<file path="src/rtl/fetch_stage_pkg.sv">
// Shared definitions for the instruction-fetch stage: reset/bubble constants,
// fetch FSM encodings, opcode constants and the Pipe1 {PC,IR} entry type.
package fetch_stage_pkg;

  localparam logic [15:0] RESET_PC_DEF = 16'h0000;
  localparam logic [15:0] NOP_IR_DEF   = 16'hF000;

  localparam logic [3:0] OP_BEQ = 4'hC;
  localparam logic [3:0] OP_JAL = 4'h8;
  localparam logic [3:0] OP_JLR = 4'h9;
  localparam logic [3:0] OP_NOP = 4'hF;

  typedef enum logic [1:0] {
    S_IDLE    = 2'd0,
    S_REQ     = 2'd1,
    S_WAIT    = 2'd2,
    S_DISCARD = 2'd3
  } fetch_state_e;

  typedef struct packed {
    logic [15:0] pc;
    logic [15:0] ir;
  } fetch_entry_t;

  function automatic logic is_nop(input logic [15:0] ir);
    return ir[15:12] == OP_NOP;
  endfunction

endpackage

</file>
<file path="src/rtl/fetch_skid_buf.sv">
// One-entry holding buffer for a fetched {PC,IR} that returned while decode
// was stalled. Flush (redirect) and clear (drained into Pipe1) both empty it.
module fetch_skid_buf (
  input  logic        clk,
  input  logic        reset_n,
  input  logic        load_i,
  input  logic        clear_i,
  input  logic        flush_i,
  input  logic [31:0] data_i,
  output logic        valid_o,
  output logic [31:0] data_o
);

  logic        valid_q;
  logic [31:0] data_q;

  always_ff @(posedge clk or negedge reset_n) begin
    if (!reset_n) begin
      valid_q <= 1'b0;
      data_q  <= '0;
    end else begin
      if (flush_i || clear_i) begin
        valid_q <= 1'b0;
      end else if (load_i) begin
        valid_q <= 1'b1;
      end
      if (load_i && !flush_i) begin
        data_q <= data_i;
      end
    end
  end

  assign valid_o = valid_q;
  assign data_o  = data_q;

endmodule

</file>
<file path="src/rtl/fetch_stage.sv">
// Instruction-fetch stage: owns the PC, keeps one imem request outstanding and
// fills the IF/ID register (Pipe1). Define FETCH_SKID_EN to keep a word that
// returns during a stall in a one-entry skid buffer instead of re-fetching it.
module fetch_stage
  import fetch_stage_pkg::*;
#(
  parameter logic [15:0] RESET_PC = RESET_PC_DEF,
  parameter logic [15:0] NOP_IR   = NOP_IR_DEF
) (
  input  logic        clk,
  input  logic        reset_n,
  output logic        imem_req,
  output logic [15:0] imem_addr,
  input  logic        imem_gnt,
  input  logic        imem_rvalid,
  input  logic [15:0] imem_rdata,
  input  logic        stall,
  input  logic        redirect,
  input  logic [15:0] redirectPC,
  output logic [15:0] toPipe1PC,
  output logic [15:0] toPipe1IR,
  output logic        toPipe1Valid,
  output logic [15:0] toPipe1PCp1,
  output logic [1:0]  dbg_state
);

  // Handshake: a request transfers on a cycle with imem_req & imem_gnt; its
  // single response comes back later as one imem_rvalid pulse with imem_rdata.

  fetch_state_e state_q, state_d;
  logic [15:0]  pc_q, pc_d;
  logic [15:0]  p1_pc_q, p1_pc_d;
  logic [15:0]  p1_ir_q, p1_ir_d;
  logic         p1_valid_q, p1_valid_d;
  logic         hs;

  assign hs = imem_req && imem_gnt;

`ifdef FETCH_SKID_EN
  logic         skid_valid;
  logic         skid_load;
  logic         skid_clear;
  logic [31:0]  skid_data;
  fetch_entry_t skid_entry;

  assign skid_entry = fetch_entry_t'(skid_data);

  fetch_skid_buf u_skid (
    .clk     (clk),
    .reset_n (reset_n),
    .load_i  (skid_load),
    .clear_i (skid_clear),
    .flush_i (redirect),
    .data_i  ({pc_q, imem_rdata}),
    .valid_o (skid_valid),
    .data_o  (skid_data)
  );
`endif

  always_ff @(posedge clk or negedge reset_n) begin
    if (!reset_n) begin
      state_q    <= S_IDLE;
      pc_q       <= RESET_PC;
      p1_pc_q    <= 16'h0000;
      p1_ir_q    <= NOP_IR;
      p1_valid_q <= 1'b0;
    end else begin
      state_q    <= state_d;
      pc_q       <= pc_d;
      p1_pc_q    <= p1_pc_d;
      p1_ir_q    <= p1_ir_d;
      p1_valid_q <= p1_valid_d;
    end
  end

  always_comb begin
    state_d  = state_q;
    pc_d     = pc_q;
    imem_req = 1'b0;
    // Decode consumes Pipe1 every unstalled cycle, so it becomes a bubble unless refilled.
    p1_pc_d    = p1_pc_q;
    p1_ir_d    = stall ? p1_ir_q : NOP_IR;
    p1_valid_d = stall ? p1_valid_q : 1'b0;
`ifdef FETCH_SKID_EN
    skid_load  = 1'b0;
    skid_clear = 1'b0;
`endif

    case (state_q)
      S_IDLE: state_d = S_REQ;
      S_REQ: begin
        imem_req = !stall;
`ifdef FETCH_SKID_EN
        if (!stall && skid_valid && !redirect) begin
          p1_pc_d    = skid_entry.pc;
          p1_ir_d    = skid_entry.ir;
          p1_valid_d = 1'b1;
          skid_clear = 1'b1;
        end
`endif
        if (hs) state_d = redirect ? S_DISCARD : S_WAIT;
      end
      S_WAIT: begin
        if (redirect) begin
          state_d = imem_rvalid ? S_REQ : S_DISCARD;
        end else if (imem_rvalid) begin
          state_d = S_REQ;
          if (!stall) begin
            p1_pc_d    = pc_q;
            p1_ir_d    = imem_rdata;
            p1_valid_d = 1'b1;
            pc_d       = pc_q + 16'd1;
          end
`ifdef FETCH_SKID_EN
          else begin
            skid_load = 1'b1;
            pc_d      = pc_q + 16'd1;
          end
`endif
        end
      end
      S_DISCARD: begin
        if (imem_rvalid) state_d = S_REQ;
      end
      default: state_d = S_IDLE;
    endcase

    // Redirect outranks stall and any returning data.
    if (redirect) begin
      pc_d       = redirectPC;
      p1_pc_d    = p1_pc_q;
      p1_ir_d    = NOP_IR;
      p1_valid_d = 1'b0;
    end
  end

  assign imem_addr    = pc_q;
  assign toPipe1PC    = p1_pc_q;
  assign toPipe1IR    = p1_ir_q;
  assign toPipe1Valid = p1_valid_q;
  assign toPipe1PCp1  = p1_pc_q + 16'd1;
  assign dbg_state    = state_q;

endmodule

</file>
<file path="config.mk">
export PLATFORM = asap7
export DESIGN_NAME = fetch_stage
export DESIGN_NICKNAME = d
export VERILOG_FILES = /design/src/rtl/fetch_stage_pkg.sv /design/src/rtl/fetch_skid_buf.sv /design/src/rtl/fetch_stage.sv
export SDC_FILE = /design/constraint.sdc
export NUM_CORES = 1
export LEC_CHECK = 0
export ABC_AREA = 0
export BUFFER_PORTS_ARGS = -buffer_cell BUFx2_ASAP7_75t_R
export CORE_ASPECT_RATIO = 0.9
export CORE_UTILIZATION = 45
export CORNER = TC
export CTS_BUF_LIST = BUFx4_ASAP7_75t_R BUFx8_ASAP7_75t_R BUFx16f_ASAP7_75t_R
export CTS_CLUSTER_DIAMETER = 25
export DETAILED_ROUTE_END_ITERATION = 8
export HOLD_SLACK_MARGIN = 15.0
export PLACE_DENSITY = 0.73
export SKIP_CTS_REPAIR_TIMING = 1
export SYNTH_ARGS = -nofsm -noshare
export SYNTH_HDL_FRONTEND = slang
export SYNTH_SLANG_ARGS = --single-unit
</file>
<file path="constraint.sdc">
# times in ps, capacitances in fF
create_clock -name clk -period 960 [get_ports clk]
set_input_delay 192 -clock clk [delete_from_list [all_inputs] [get_ports clk]]
set_output_delay 192 -clock clk [all_outputs]
set_load 5 [all_outputs]
</file>
# Word level (Yosys, flattened, before mapping)
# Cells that the tools add are included.
[totals] regBits=51 inputBits=38 elab_cells=42 out_inout_bits=68
[classes] muxes=21 n_eq_ne=5 add_sub_neg=2 reduce_logical=7 n_bitwise=2
[ops] cell="16-bit 2-to-1 mux" count=9
[ops] cell="16-bit by 1-bit adder with 16-bit output (second input constant)" count=2
[ops] cell="2-bit 2-to-1 mux" count=4
[ops] cell="2-bit one-hot mux with 4 select lines" count=1
[ops] cell="1-bit 2-to-1 mux" count=7
[ops] cell="2-bit equality test (second input constant)" count=2
[ops] cell="4-bit AND reduction" count=1
[ops] cell="2-bit nonzero test" count=2
[ops] cell="3-bit AND reduction" count=1
[ops] cell="2-bit by 1-bit equality test with 1-bit output (second input constant)" count=1
[ops] cell="2-bit logical NOT" count=1
[ops] cell="2-bit by 1-bit != test with 1-bit output (second input constant)" count=1
[ops] cell="2-bit != test (second input constant)" count=1
[ops] cell="1-bit inverter" count=2
[ops] cell="1-bit logical AND" count=1
[ops] cell="1-bit logical NOT" count=1

# Longest topological paths before layout
# Gate-level depths: netlist of run 1.
[logic_depth] word_depth=5 depth_mapped=6 mapped_depth_nobuf=4

# Worst setup path after synthesis of run 1
# OpenSTA, ideal clock, no wires.
[synth_timing] kind="register to output" start="reg p1_pc_q[0] (netlist: toPipe1PC[0])" end="out toPipe1PCp1[15]" required_time_ps=768.0 arrival_ps=304.0 path_slack_ps=464.0 path_stages_with_launch=5 path_cell_list="DFFASRHQNx1 > OR5x1 > OR4x1 > OR5x1 > XNOR2x1"
[synth_via] elab_chain_cells=1
[synth_rtl] item="start: declaration" line_no="fetch_stage.sv:32" source="logic [15:0] p1_pc_q, p1_pc_d;"
[synth_rtl] item="start signal: assignment" line_no="fetch_stage.sv:70" source="p1_pc_q <= p1_pc_d;"
[synth_rtl] item="16-bit by 1-bit adder with 16-bit output" line_no="fetch_stage.sv:141" source="assign toPipe1PCp1 = p1_pc_q + 16'd1;"
[synth_rtl] item="end: declaration" line_no="fetch_stage.sv:23" source="output logic [15:0] toPipe1PCp1,"
# Every way passes these cells.

# Final worst setup path of run 1
[layout_timing] start="in redirect" end="reg pc_q[11] (netlist: imem_addr[11])"
[layout_via] elab_chain_cells=2 word_cells_on_any_way=5
[layout_rtl] item="start: declaration" line_no="fetch_stage.sv:18" source="input logic redirect,"
[layout_rtl] item="2-bit by 1-bit != test with 1-bit output (no line) or 2-bit nonzero test (tied branches)"
[layout_rtl] item="3-bit AND reduction (no line)"
[layout_rtl] item="end signal: assignment" line_no="fetch_stage.sv:69" source="pc_q <= pc_d;"
[layout_rtl] item="end: declaration" line_no="fetch_stage.sv:31" source="logic [15:0] pc_q, pc_d;"
# Parallel ways exist; a longest one is shown, timed or not.
# A chain may end at the register's enable or synchronous reset.

==> results of run 1 <==
registers in the layout (all words and copies together) (netlist names):
register      cells
dbg_state         2
imem_addr        16
toPipe1IR        16
toPipe1PC        16
toPipe1Valid      1
critical path, stage by stage:
cell and delay (ps):
BUFx2 48, INVx1 110, AND5x2 135, AND5x1 65
AO221x1 22
cells in the mapped netlist:
cell	n
INVx1	55
DFFASRHQNx1	51
OA21x2	24
OR3x1	18
NAND2x1	17
AO32x1	16
BUFx2	15
AND2x2	13
OR4x1	10
XNOR2x2	9
AO21x1	7
OAI21x1	7
AND4x1	6
AO221x1	6
AOI21x1	6
NOR2x1	6
OR5x1	6
AO31x2	3
OR2x2	3
AND3x1	2
AND5x1	2
BUFx3	2
OA211x2	2
AND5x2	1
AOI211x1	1
OA31x2	1
TIEHIx1	1
XNOR2x1	1
XOR2x2	1
cell usage in the layout (no fill, tap or decap):
master	count
OR5x1	6
OR4x1	10
AND5x2	1
AO21x1	7
DFFASRHQNx1	51
AND2x2	13
OAI21x1	7
OA21x2	24
AND4x1	6
AND5x1	2
BUFx8	2
XOR2x2	1
BUFx2	105
AND3x1	2
XNOR2x1	1
BUFx3	1
INVx4	1
TIEHIx1	51
AOI21x1	6
AOI211x1	1
AO31x2	3
XNOR2x2	9
BUFx4	5
OA211x2	2
OR3x1	18
OR2x2	3
AO32x1	16
OA31x2	1
INVx1	55
NOR2x1	6
AO221x1	6
NAND2x1	17
path summary, 6_finish.rpt:
path | startpoint | to | slack, ps
worst max-delay path | redirect | imem_addr[11] | 388
worst min-delay path | toPipe1Valid | toPipe1Valid | 68
worst max register to register | dbg_state[1] | imem_addr[11] | 602
worst min register to register | toPipe1Valid | toPipe1Valid | 68
max in group asynchronous | reset_n | toPipe1IR[13] | 712
min in group asynchronous | reset_n | toPipe1PC[1] | 170
power groups by stage:
stage	clock network (mW)	registers, mW	logic, mW
2_1_floorplan	0	0.0627	0.0487
3_3_place_gp	0	0.0639	0.0669
3_5_place_dp	0	0.0641	0.0672
4_1_cts	0.0367	0.0626	0.0673
5_1_grt	0.0383	0.0633	0.0696
6_report	0.0363	0.0626	0.0666
cell families after synthesis:
family                    after synthesis  share of synthesized area
AOI/OAI and AO/OA                      73                     0.2084
DFF                                    51                     0.4659
other                                   1                   0.001054
buffers and inverters                  72                    0.08855
and+or+nand+nor                        84                     0.1933
xor gates and xnor gates               11                    0.04287
area by class of cell:
class,instances,share of cell area
Multi-Input combinational cell,168,0.3478
Clock buffer,7,0.01622
Tie cell,51,0.04207
Timing Repair Buffer,106,0.1460
Inverter,55,0.04537
Clock inverter,1,0.001650
Sequential cell,51,0.3646
Tap cell,66,0.03629
per-layer routing:
metal / track usage / vias up
M2: 0.1661 / 1673
M6: 0 / 0
M5: 0.02410 / 0
M3: 0.1597 / 232
M4: 0.03099 / 56
M7: 0 / -
M1: - / 1245
==> flow_metrics.py, run 1 <==
metrics = {
    "sta": {
        "worst_pin_slew_ps": 231.3,
        "rsz0062_at_grt": "no",
        "slew_headroom": 0.2773,
        "post-route-period-util": 0.5963,
        "hold_violations": 0,
        "fin_skew_ps": 4.160,
        "worst_slack_ps": 387.6,
        "fmax_ghz": 1.747,
        "drv_slew": 0,
        "period_needed_ps": 572.4,
        "finalSetupViolCount": 0,
        "tns_ps": 0,
        "holdWs_ps": 67.69,
    },
    "logic_synthesis": {
        "ys_types": 29,
        "synth-seq-cells": 51,
        "synth_area_leaders": "DFFASRHQNx1 (47%), OA21x2 (5.9%), INVx1 (5.8%)",
        "synth_area_um2": 41.50,
        "postSynthAreaPerCell_um2": 0.1421,
        "synth_seq_area_share": 0.4659,
        "yosysTopAreaCell": "DFFASRHQNx1",
        "synth_top_area_frac": 0.4659,
        "syn_inst": 292,
        "ys_warn_count": 1,
    },
    "power_and_ir_drop": {
        "intPower_mw": 0.09767,
        "vdd_drop_max_mv": 1.293,
        "switchingPower_mw": 0.06788,
        "clkPwrFrac": 0.219,
        "p_per_area_nw_per_um2": 3123,
        "p_leak_nw": 37.52,
        "p_total_mw": 0.1656,
        "power_frac_comb": 0.402,
        "sw_frac_of_total": 0.4099,
        "pwr-share-seq": 0.378,
    },
    "cells_and_area": {
        "fin_cells": 505,
        "multi_input_area_um2": 18.44,
        "regArea_um2": 19.33,
        "syn_to_final_growth_pct": 27.79,
        "stdcell_area_um2": 53.03,
        "fin_util": 0.5925,
        "fillCellCount": 494,
        "drive_above_1_share": 0.3895,
        "diodes": 0,
        "final_nets": 476,
    },
    "die": {
        "ioPinCount": 106,
        "num_rows": 33,
        "core_um2": 89.49,
        "initial_utilization": 0.4637,
        "die_area_um2": 134.7,
        "die_h_um": 11.11,
        "die_w_um": 12.12,
    },
    "routing": {
        "drt_iter0_drc": 145,
        "wl_m2_um": 305,
        "vias": 3206,
        "drc": 0,
        "wl_m4_um": 101,
        "wire_per_inst_um": 1.695,
        "dr.max_layer_used": "M5",
        "wl_m3_um": 406,
        "drtPass1Iterations": 4,
        "viasPerCell": 6.349,
        "totalWireLength_um": 856,
        "postRouteAntennaNets": 0,
    },
    "clock_network": {
        "h-tree-depth": 2,
        "clk_pin_slew_worst_paths_ps": 27,
        "cts_sinks": 51,
        "cts_tree": "built",
        "clock_latency_ps": 58,
        "cts-root-buf": "BUFx4",
        "numCtsBuffers": 5,
        "cts.path.max_buffers": 2,
    },
    "critical_path": {
        "path_max_fanout": 55,
        "rr_worst_depth": 4,
        "required_ps": 1000,
        "endpoint_kind": "register",
        "start_kind": "primary input",
        "crit_type": "in2reg",
        "crit_arrival_ps": 612,
    },
    "placement": {
        "dpl.cell_count": 497,
        "portBuffers": 105,
        "placed_area_um2": 52.08,
        "dp_hpwl_um": 667.3,
        "routabilityCongestion": 0.5393,
        "place_ws_ps": 345.3,
    },
    "outcome": {
        "status": "finished clean",
    },
    "grt": {
        "grt_overflow": 0,
        "grtUsageTotal": 0.07803,
        "grt_pass1_wl_mm": 1.390,
        "grt_max_degree": 56,
        "grt_pass1_vias": 3102,
    },
    "min_path": {
        "min_path_type": "reg2reg",
        "hold_depth": 2,
    },
    "job": {
        "cap_violations": 0,
    },
}
(Power assumes the default switching activity.)
==> inputs of run 2 (changes only) <==
--- a/config.mk
+++ b/config.mk
@@ -14,7 +14,7 @@
 export CTS_CLUSTER_DIAMETER = 25
 export DETAILED_ROUTE_END_ITERATION = 8
 export HOLD_SLACK_MARGIN = 15.0
-export PLACE_DENSITY = 0.73
+export PLACE_DENSITY = 0.75
 export SKIP_CTS_REPAIR_TIMING = 1
 export SYNTH_ARGS = -nofsm -noshare
 export SYNTH_HDL_FRONTEND = slang
==> constraint.sdc (replaced) <==
# times in ps, capacitances in fF
create_clock -name clk -period 480 [get_ports clk]
set_input_delay 96 -clock clk [delete_from_list [all_inputs] [get_ports clk]]
set_output_delay 96 -clock clk [all_outputs]
set_load 5 [all_outputs]
==> run 2 against run 1 <==
  * Via count up 3.5%
  * Die area unchanged
  * Clock skew shrank 0.43 ps
  * Cell count rose by 1.2%
  * Sequential share of layout area decreased by 0.23 points
  * Total power grew 95%
  * Design area increased by 0.63%
  * First-iteration DRC count fell by 35%
  * Count of clock-buffer cells in the layout fell by 1
  * Utilization up 0.37 points
  * Non-clock buffer count grew 6
  * Routed wire length up 3.6%
  * Largest cell class unchanged
  * Highest routed layer unchanged
==> flow_metrics.py, run 2 (synthesized netlist as in run 1, its figures left out) <==
metrics = {
    "outcome": {
        "status": "finished clean",
    },
    "routing": {
        "drc": 0,
        "drt_iter0_drc": 94,
        "postRouteAntennaNets": 0,
        "viasPerCell": 6.493,
        "wire_per_inst_um": 1.736,
        "vias": 3318,
        "drtPass1Iterations": 4,
        "totalWireLength_um": 887,
    },
    "cells_and_area": {
        "syn_to_final_growth_pct": 28.60,
        "diodes": 0,
        "layout_commonest_cell": "BUFx2",
        "fin_cells": 511,
        "fillCellCount": 530,
        "regArea_um2": 19.33,
        "multi_input_area_um2": 18.44,
        "fin_util": 0.5963,
        "drive_above_1_share": 0.3978,
        "layout_common_cells": "BUFx2 (105), INVx1 (55), DFFASRHQNx1 (51), TIEHIx1 (51), OA21x2 (24)",
        "final_nets": 482,
    },
    "critical_path": {
        "worst_path_most_repeated_cell": "OR5x1",
        "crit_type": "reg2out",
        "start_kind": "register",
        "ff2ff_setup_slack_ps": 186,
        "endpoint_kind": "output port",
        "required_ps": 384,
        "path_cells": "OR5x1, OR4x1, OR5x1, XNOR2x1, BUFx2",
        "path_max_fanout": 5,
        "slowest_delay_ps": 75,
        "crit_path_top_delay_cell": "DFFASRHQNx1",
        "crit_arrival_ps": 364,
    },
    "min_path": {
        "min_path_type": "in2reg",
    },
    "sta": {
        "fin_skew_ps": 3.727,
        "fmax_ghz": 2.172,
        "worst_pin_slew_ps": 143.2,
        "rsz0062_at_grt": "no",
        "slew_headroom": 0.5526,
        "post-route-period-util": 0.9591,
        "period_needed_ps": 460.4,
        "drv_slew": 0,
        "tns_ps": 0,
        "hold_violations": 0,
        "finalSetupViolCount": 0,
    },
    "clock_network": {
        "clk_pin_slew_worst_paths_ps": 28,
        "clock_latency_ps": 58,
        "cts-root-buf": "BUFx4",
        "cts.path.max_buffers": 2,
        "cts_sinks": 51,
        "cts_tree": "built",
        "h-tree-depth": 2,
        "numCtsBuffers": 5,
    },
    "grt": {
        "grt_overflow": 0,
        "grtUsageTotal": 0.07959,
        "grt_max_degree": 32,
        "grt_pass1_wl_mm": 1.419,
        "grt_pass1_vias": 3136,
    },
    "power_and_ir_drop": {
        "p_leak_nw": 38.15,
        "p_per_area_nw_per_um2": 6058,
        "vdd_drop_max_mv": 2.208,
    },
    "die": {
        "core_um2": 89.49,
        "die_w_um": 12.12,
        "num_rows": 33,
        "initial_utilization": 0.4637,
        "ioPinCount": 106,
        "die_area_um2": 134.7,
        "die_h_um": 11.11,
    },
    "placement": {
        "dpl.cell_count": 501,
        "portBuffers": 105,
        "routabilityCongestion": 0.5413,
        "dp_hpwl_um": 697.4,
    },
    "job": {
        "cap_violations": 0,
    },
}
## run 2: metrics by stage
stage	hold WS [ps]	cell area [um2]	setup slack (ps)	total power, mW
after floorplan	64.74	43.68	80.03	0.2228
after global placement	66.97	52.43	79.48	0.2618
after detailed placement	66.93	52.43	75.98	0.2633
after CTS	52.28	53.19	8.772	0.3241
after global routing	51.40	53.36	10.41	0.3343
final	52.58	53.36	19.61	0.3233
## run 2: cell type report
type / count / share of cell area
clock buffers: 6 / 0.01148
repair buffers: 112 / 0.1549
clock inverters: 2 / 0.002732
multi-input cells: 168 / 0.3456
tie cells: 51 / 0.04180
inverters: 55 / 0.04508
well taps: 66 / 0.03607
flip-flops and latches: 51 / 0.3623
## run 2: layer usage
metal,routed length [um],global-route usage,vias to the layer above
M3,417,0.1613,252
M6,0,0,0
M1,-,-,1257
M4,106,0.03129,62
M5,52,0.02472,0
M2,310,0.1717,1747
M7,0,0,-
## run 2: final timing paths
kind	to	cells after the start	startpoint
max	toPipe1PCp1[15]	5	toPipe1PC[0]
max in group asynchronous	imem_addr[14]	2	reset_n
max reg2reg	toPipe1PC[15]	4	dbg_state[1]
min in group asynchronous	toPipe1IR[9]	1	reset_n
min	toPipe1IR[10]	2	imem_rdata[10]
min reg2reg	toPipe1Valid	2	toPipe1Valid
## run 2: critical path, delay by kind of cell (launching register included)
kind | cells | cell delay, ps
simple gates | 3 | 179
buf+inv | 1 | 28
xor+xnor | 1 | 23
flops | 1 | 75
## run 2: report_power, final
group          switching, mW  internal, mW
Combinational         0.0810        0.0544
Sequential            0.0167         0.108
Clock                 0.0388        0.0242
==> inputs of run 3 (changes only) <==
--- a/config.mk
+++ b/config.mk
@@ -14,6 +14,7 @@
 export CTS_CLUSTER_DIAMETER = 25
 export DETAILED_ROUTE_END_ITERATION = 8
 export HOLD_SLACK_MARGIN = 15.0
+export MAX_ROUTING_LAYER = M5
 export PLACE_DENSITY = 0.75
 export SKIP_CTS_REPAIR_TIMING = 1
 export SYNTH_ARGS = -nofsm -noshare
==> run 3 against run 2 <==
  * Clock power grew 4.9%
  * Largest power group unchanged
  * Hold slack better by 0.53 ps
  * Total power increased by 0.92%
  * Critical endpoint unchanged
  * Sequential cell count is the same
  * Cell count did not move
  * Highest routed layer unchanged
  * Critical path type unchanged
  * Sequential power barely moved
  * Routed wire length fell by 0.11%
  * Sequential share of layout area barely moved
  * Count of clock-buffer cells in the layout is the same
  * Maximum frequency is 0.14% higher
==> flow_metrics.py, run 3 (synthesized netlist as in run 1, its figures left out) <==
metrics = {
    "clock_network": {
        "cts.path.max_buffers": 2,
        "cts_sinks": 51,
        "h-tree-depth": 2,
        "clock_latency_ps": 58,
        "cts-root-buf": "BUFx4",
        "cts_tree": "built",
        "numCtsBuffers": 5,
        "clk_pin_slew_worst_paths_ps": 28,
    },
    "sta": {
        "worst_slack_ps": 20.24,
        "fmax_ghz": 2.175,
        "finalSetupViolCount": 0,
        "rsz0062_at_grt": "no",
        "fin_skew_ps": 3.686,
        "slew_headroom": 0.5507,
        "post-route-period-util": 0.9578,
        "tns_ps": 0,
        "drv_slew": 0,
        "period_needed_ps": 459.8,
        "hold_violations": 0,
        "worst_pin_slew_ps": 143.8,
    },
    "routing": {
        "drtPass1Iterations": 4,
        "viasPerCell": 6.454,
        "totalWireLength_um": 886,
        "drc": 0,
        "postRouteAntennaNets": 0,
        "drt_iter0_drc": 98,
        "vias": 3298,
        "wire_per_inst_um": 1.734,
    },
    "critical_path": {
        "start_kind": "register",
        "path_max_fanout": 5,
        "ff2ff_setup_slack_ps": 187,
        "endpoint_kind": "output port",
        "worst_path_most_repeated_cell": "OR5x1",
        "cp.depth": 5,
        "slowest_delay_ps": 75,
        "rr_worst_depth": 4,
        "crit_buf_inv": 1,
        "crit_arrival_ps": 364,
        "crit_path_top_delay_cell": "DFFASRHQNx1",
        "critical_path.top_delay_family": "simple AND/OR/NAND/NOR gates",
        "required_ps": 384,
        "crit_type": "reg2out",
        "path_cells": "OR5x1, OR4x1, OR5x1, XNOR2x1, BUFx2",
    },
    "die": {
        "die_h_um": 11.11,
        "ioPinCount": 106,
        "initial_utilization": 0.4637,
        "num_rows": 33,
        "die_w_um": 12.12,
        "die_area_um2": 134.7,
        "core_um2": 89.49,
    },
    "cells_and_area": {
        "fillCellCount": 533,
        "multi_input_area_um2": 18.44,
        "drive_above_1_share": 0.3978,
        "final_nets": 482,
        "layout_commonest_cell": "BUFx2",
        "syn_to_final_growth_pct": 28.74,
        "regArea_um2": 19.33,
        "diodes": 0,
        "layout_common_cells": "BUFx2 (105), INVx1 (55), DFFASRHQNx1 (51), TIEHIx1 (51), OA21x2 (24)",
        "fin_util": 0.5969,
    },
    "power_and_ir_drop": {
        "sw_frac_of_total": 0.4177,
        "power_frac_comb": 0.415,
        "switchingPower_mw": 0.1363,
        "p_per_area_nw_per_um2": 6108,
        "clkPwrFrac": 0.202,
        "p_leak_nw": 38.24,
        "pwr-share-seq": 0.383,
        "intPower_mw": 0.1900,
        "p_total_mw": 0.3263,
        "vdd_drop_max_mv": 2.197,
    },
    "job": {
        "cap_violations": 0,
    },
    "placement": {
        "routabilityCongestion": 0.5744,
        "portBuffers": 105,
        "dp_hpwl_um": 698.4,
        "place_ws_ps": 76.12,
    },
    "min_path": {
        "hold_depth": 2,
        "min_path_type": "in2reg",
    },
    "grt": {
        "grt_overflow": 0,
        "grtUsageTotal": 0.1033,
        "grt_pass1_vias": 3158,
        "grt_pass1_wl_mm": 1.418,
        "grt_max_degree": 32,
    },
    "outcome": {
        "status": "finished clean",
    },
}
[run 3: cell types whose count changed in the layout (fill, tap and decap cells not counted)]
cell	change
BUFx4	-1
BUFx8	+1
INVx3	+1
INVx4	-1
[run 3: metrics by stage]
step	instance area, um2	cells	hold slack (ps)
5_1_grt	53.42	511	50.92
4_1_cts	53.25	509	52.67
2_1_floorplan	43.68	342	64.74
3_5_place_dp	52.43	501	66.94
3_3_place_gp	52.43	501	66.97
6_report	53.42	511	53.11
[run 3: area by class of cell]
type,instances,share of cell area
Timing Repair Buffer,112,0.1547
Clock buffer,6,0.01283
Tie cell,51,0.04176
Multi-Input combinational cell,168,0.3453
Inverter,55,0.04503
Clock inverter,2,0.002456
Tap cell,66,0.03603
Sequential cell,51,0.3619
[run 3: power groups by stage]
| stage | Clock [mW] | Sequential [mW] | Combinational (mW) |
|---|---|---|---|
| finish | 0.0661 | 0.125 | 0.135 |
| CTS | 0.0667 | 0.125 | 0.135 |
| detailed placement | 0 | 0.128 | 0.135 |
| global placement | 0 | 0.128 | 0.134 |
| floorplan | 0 | 0.125 | 0.0974 |
| global route | 0.0697 | 0.126 | 0.141 |
[run 3: final timing paths]
path | startpoint | to
min | imem_rdata[10] | toPipe1IR[10]
min in group asynchronous | reset_n | toPipe1IR[9]
max reg2reg | dbg_state[1] | toPipe1PC[15]
max | toPipe1PC[0] | toPipe1PCp1[15]
max in group asynchronous | reset_n | toPipe1PC[0]
min reg2reg | toPipe1Valid | toPipe1Valid
[run 3: layer usage]
metal,routed length [um],vias up,part of all wire,global-route usage
M1,-,1257,-,-
M2,325,1751,0.37,0.1746
M3,422,229,0.48,0.1622
M4,87,61,0.098,0.02509
M5,50,0,0.056,0.02503
M6,0,0,0,-
M7,0,-,0,-
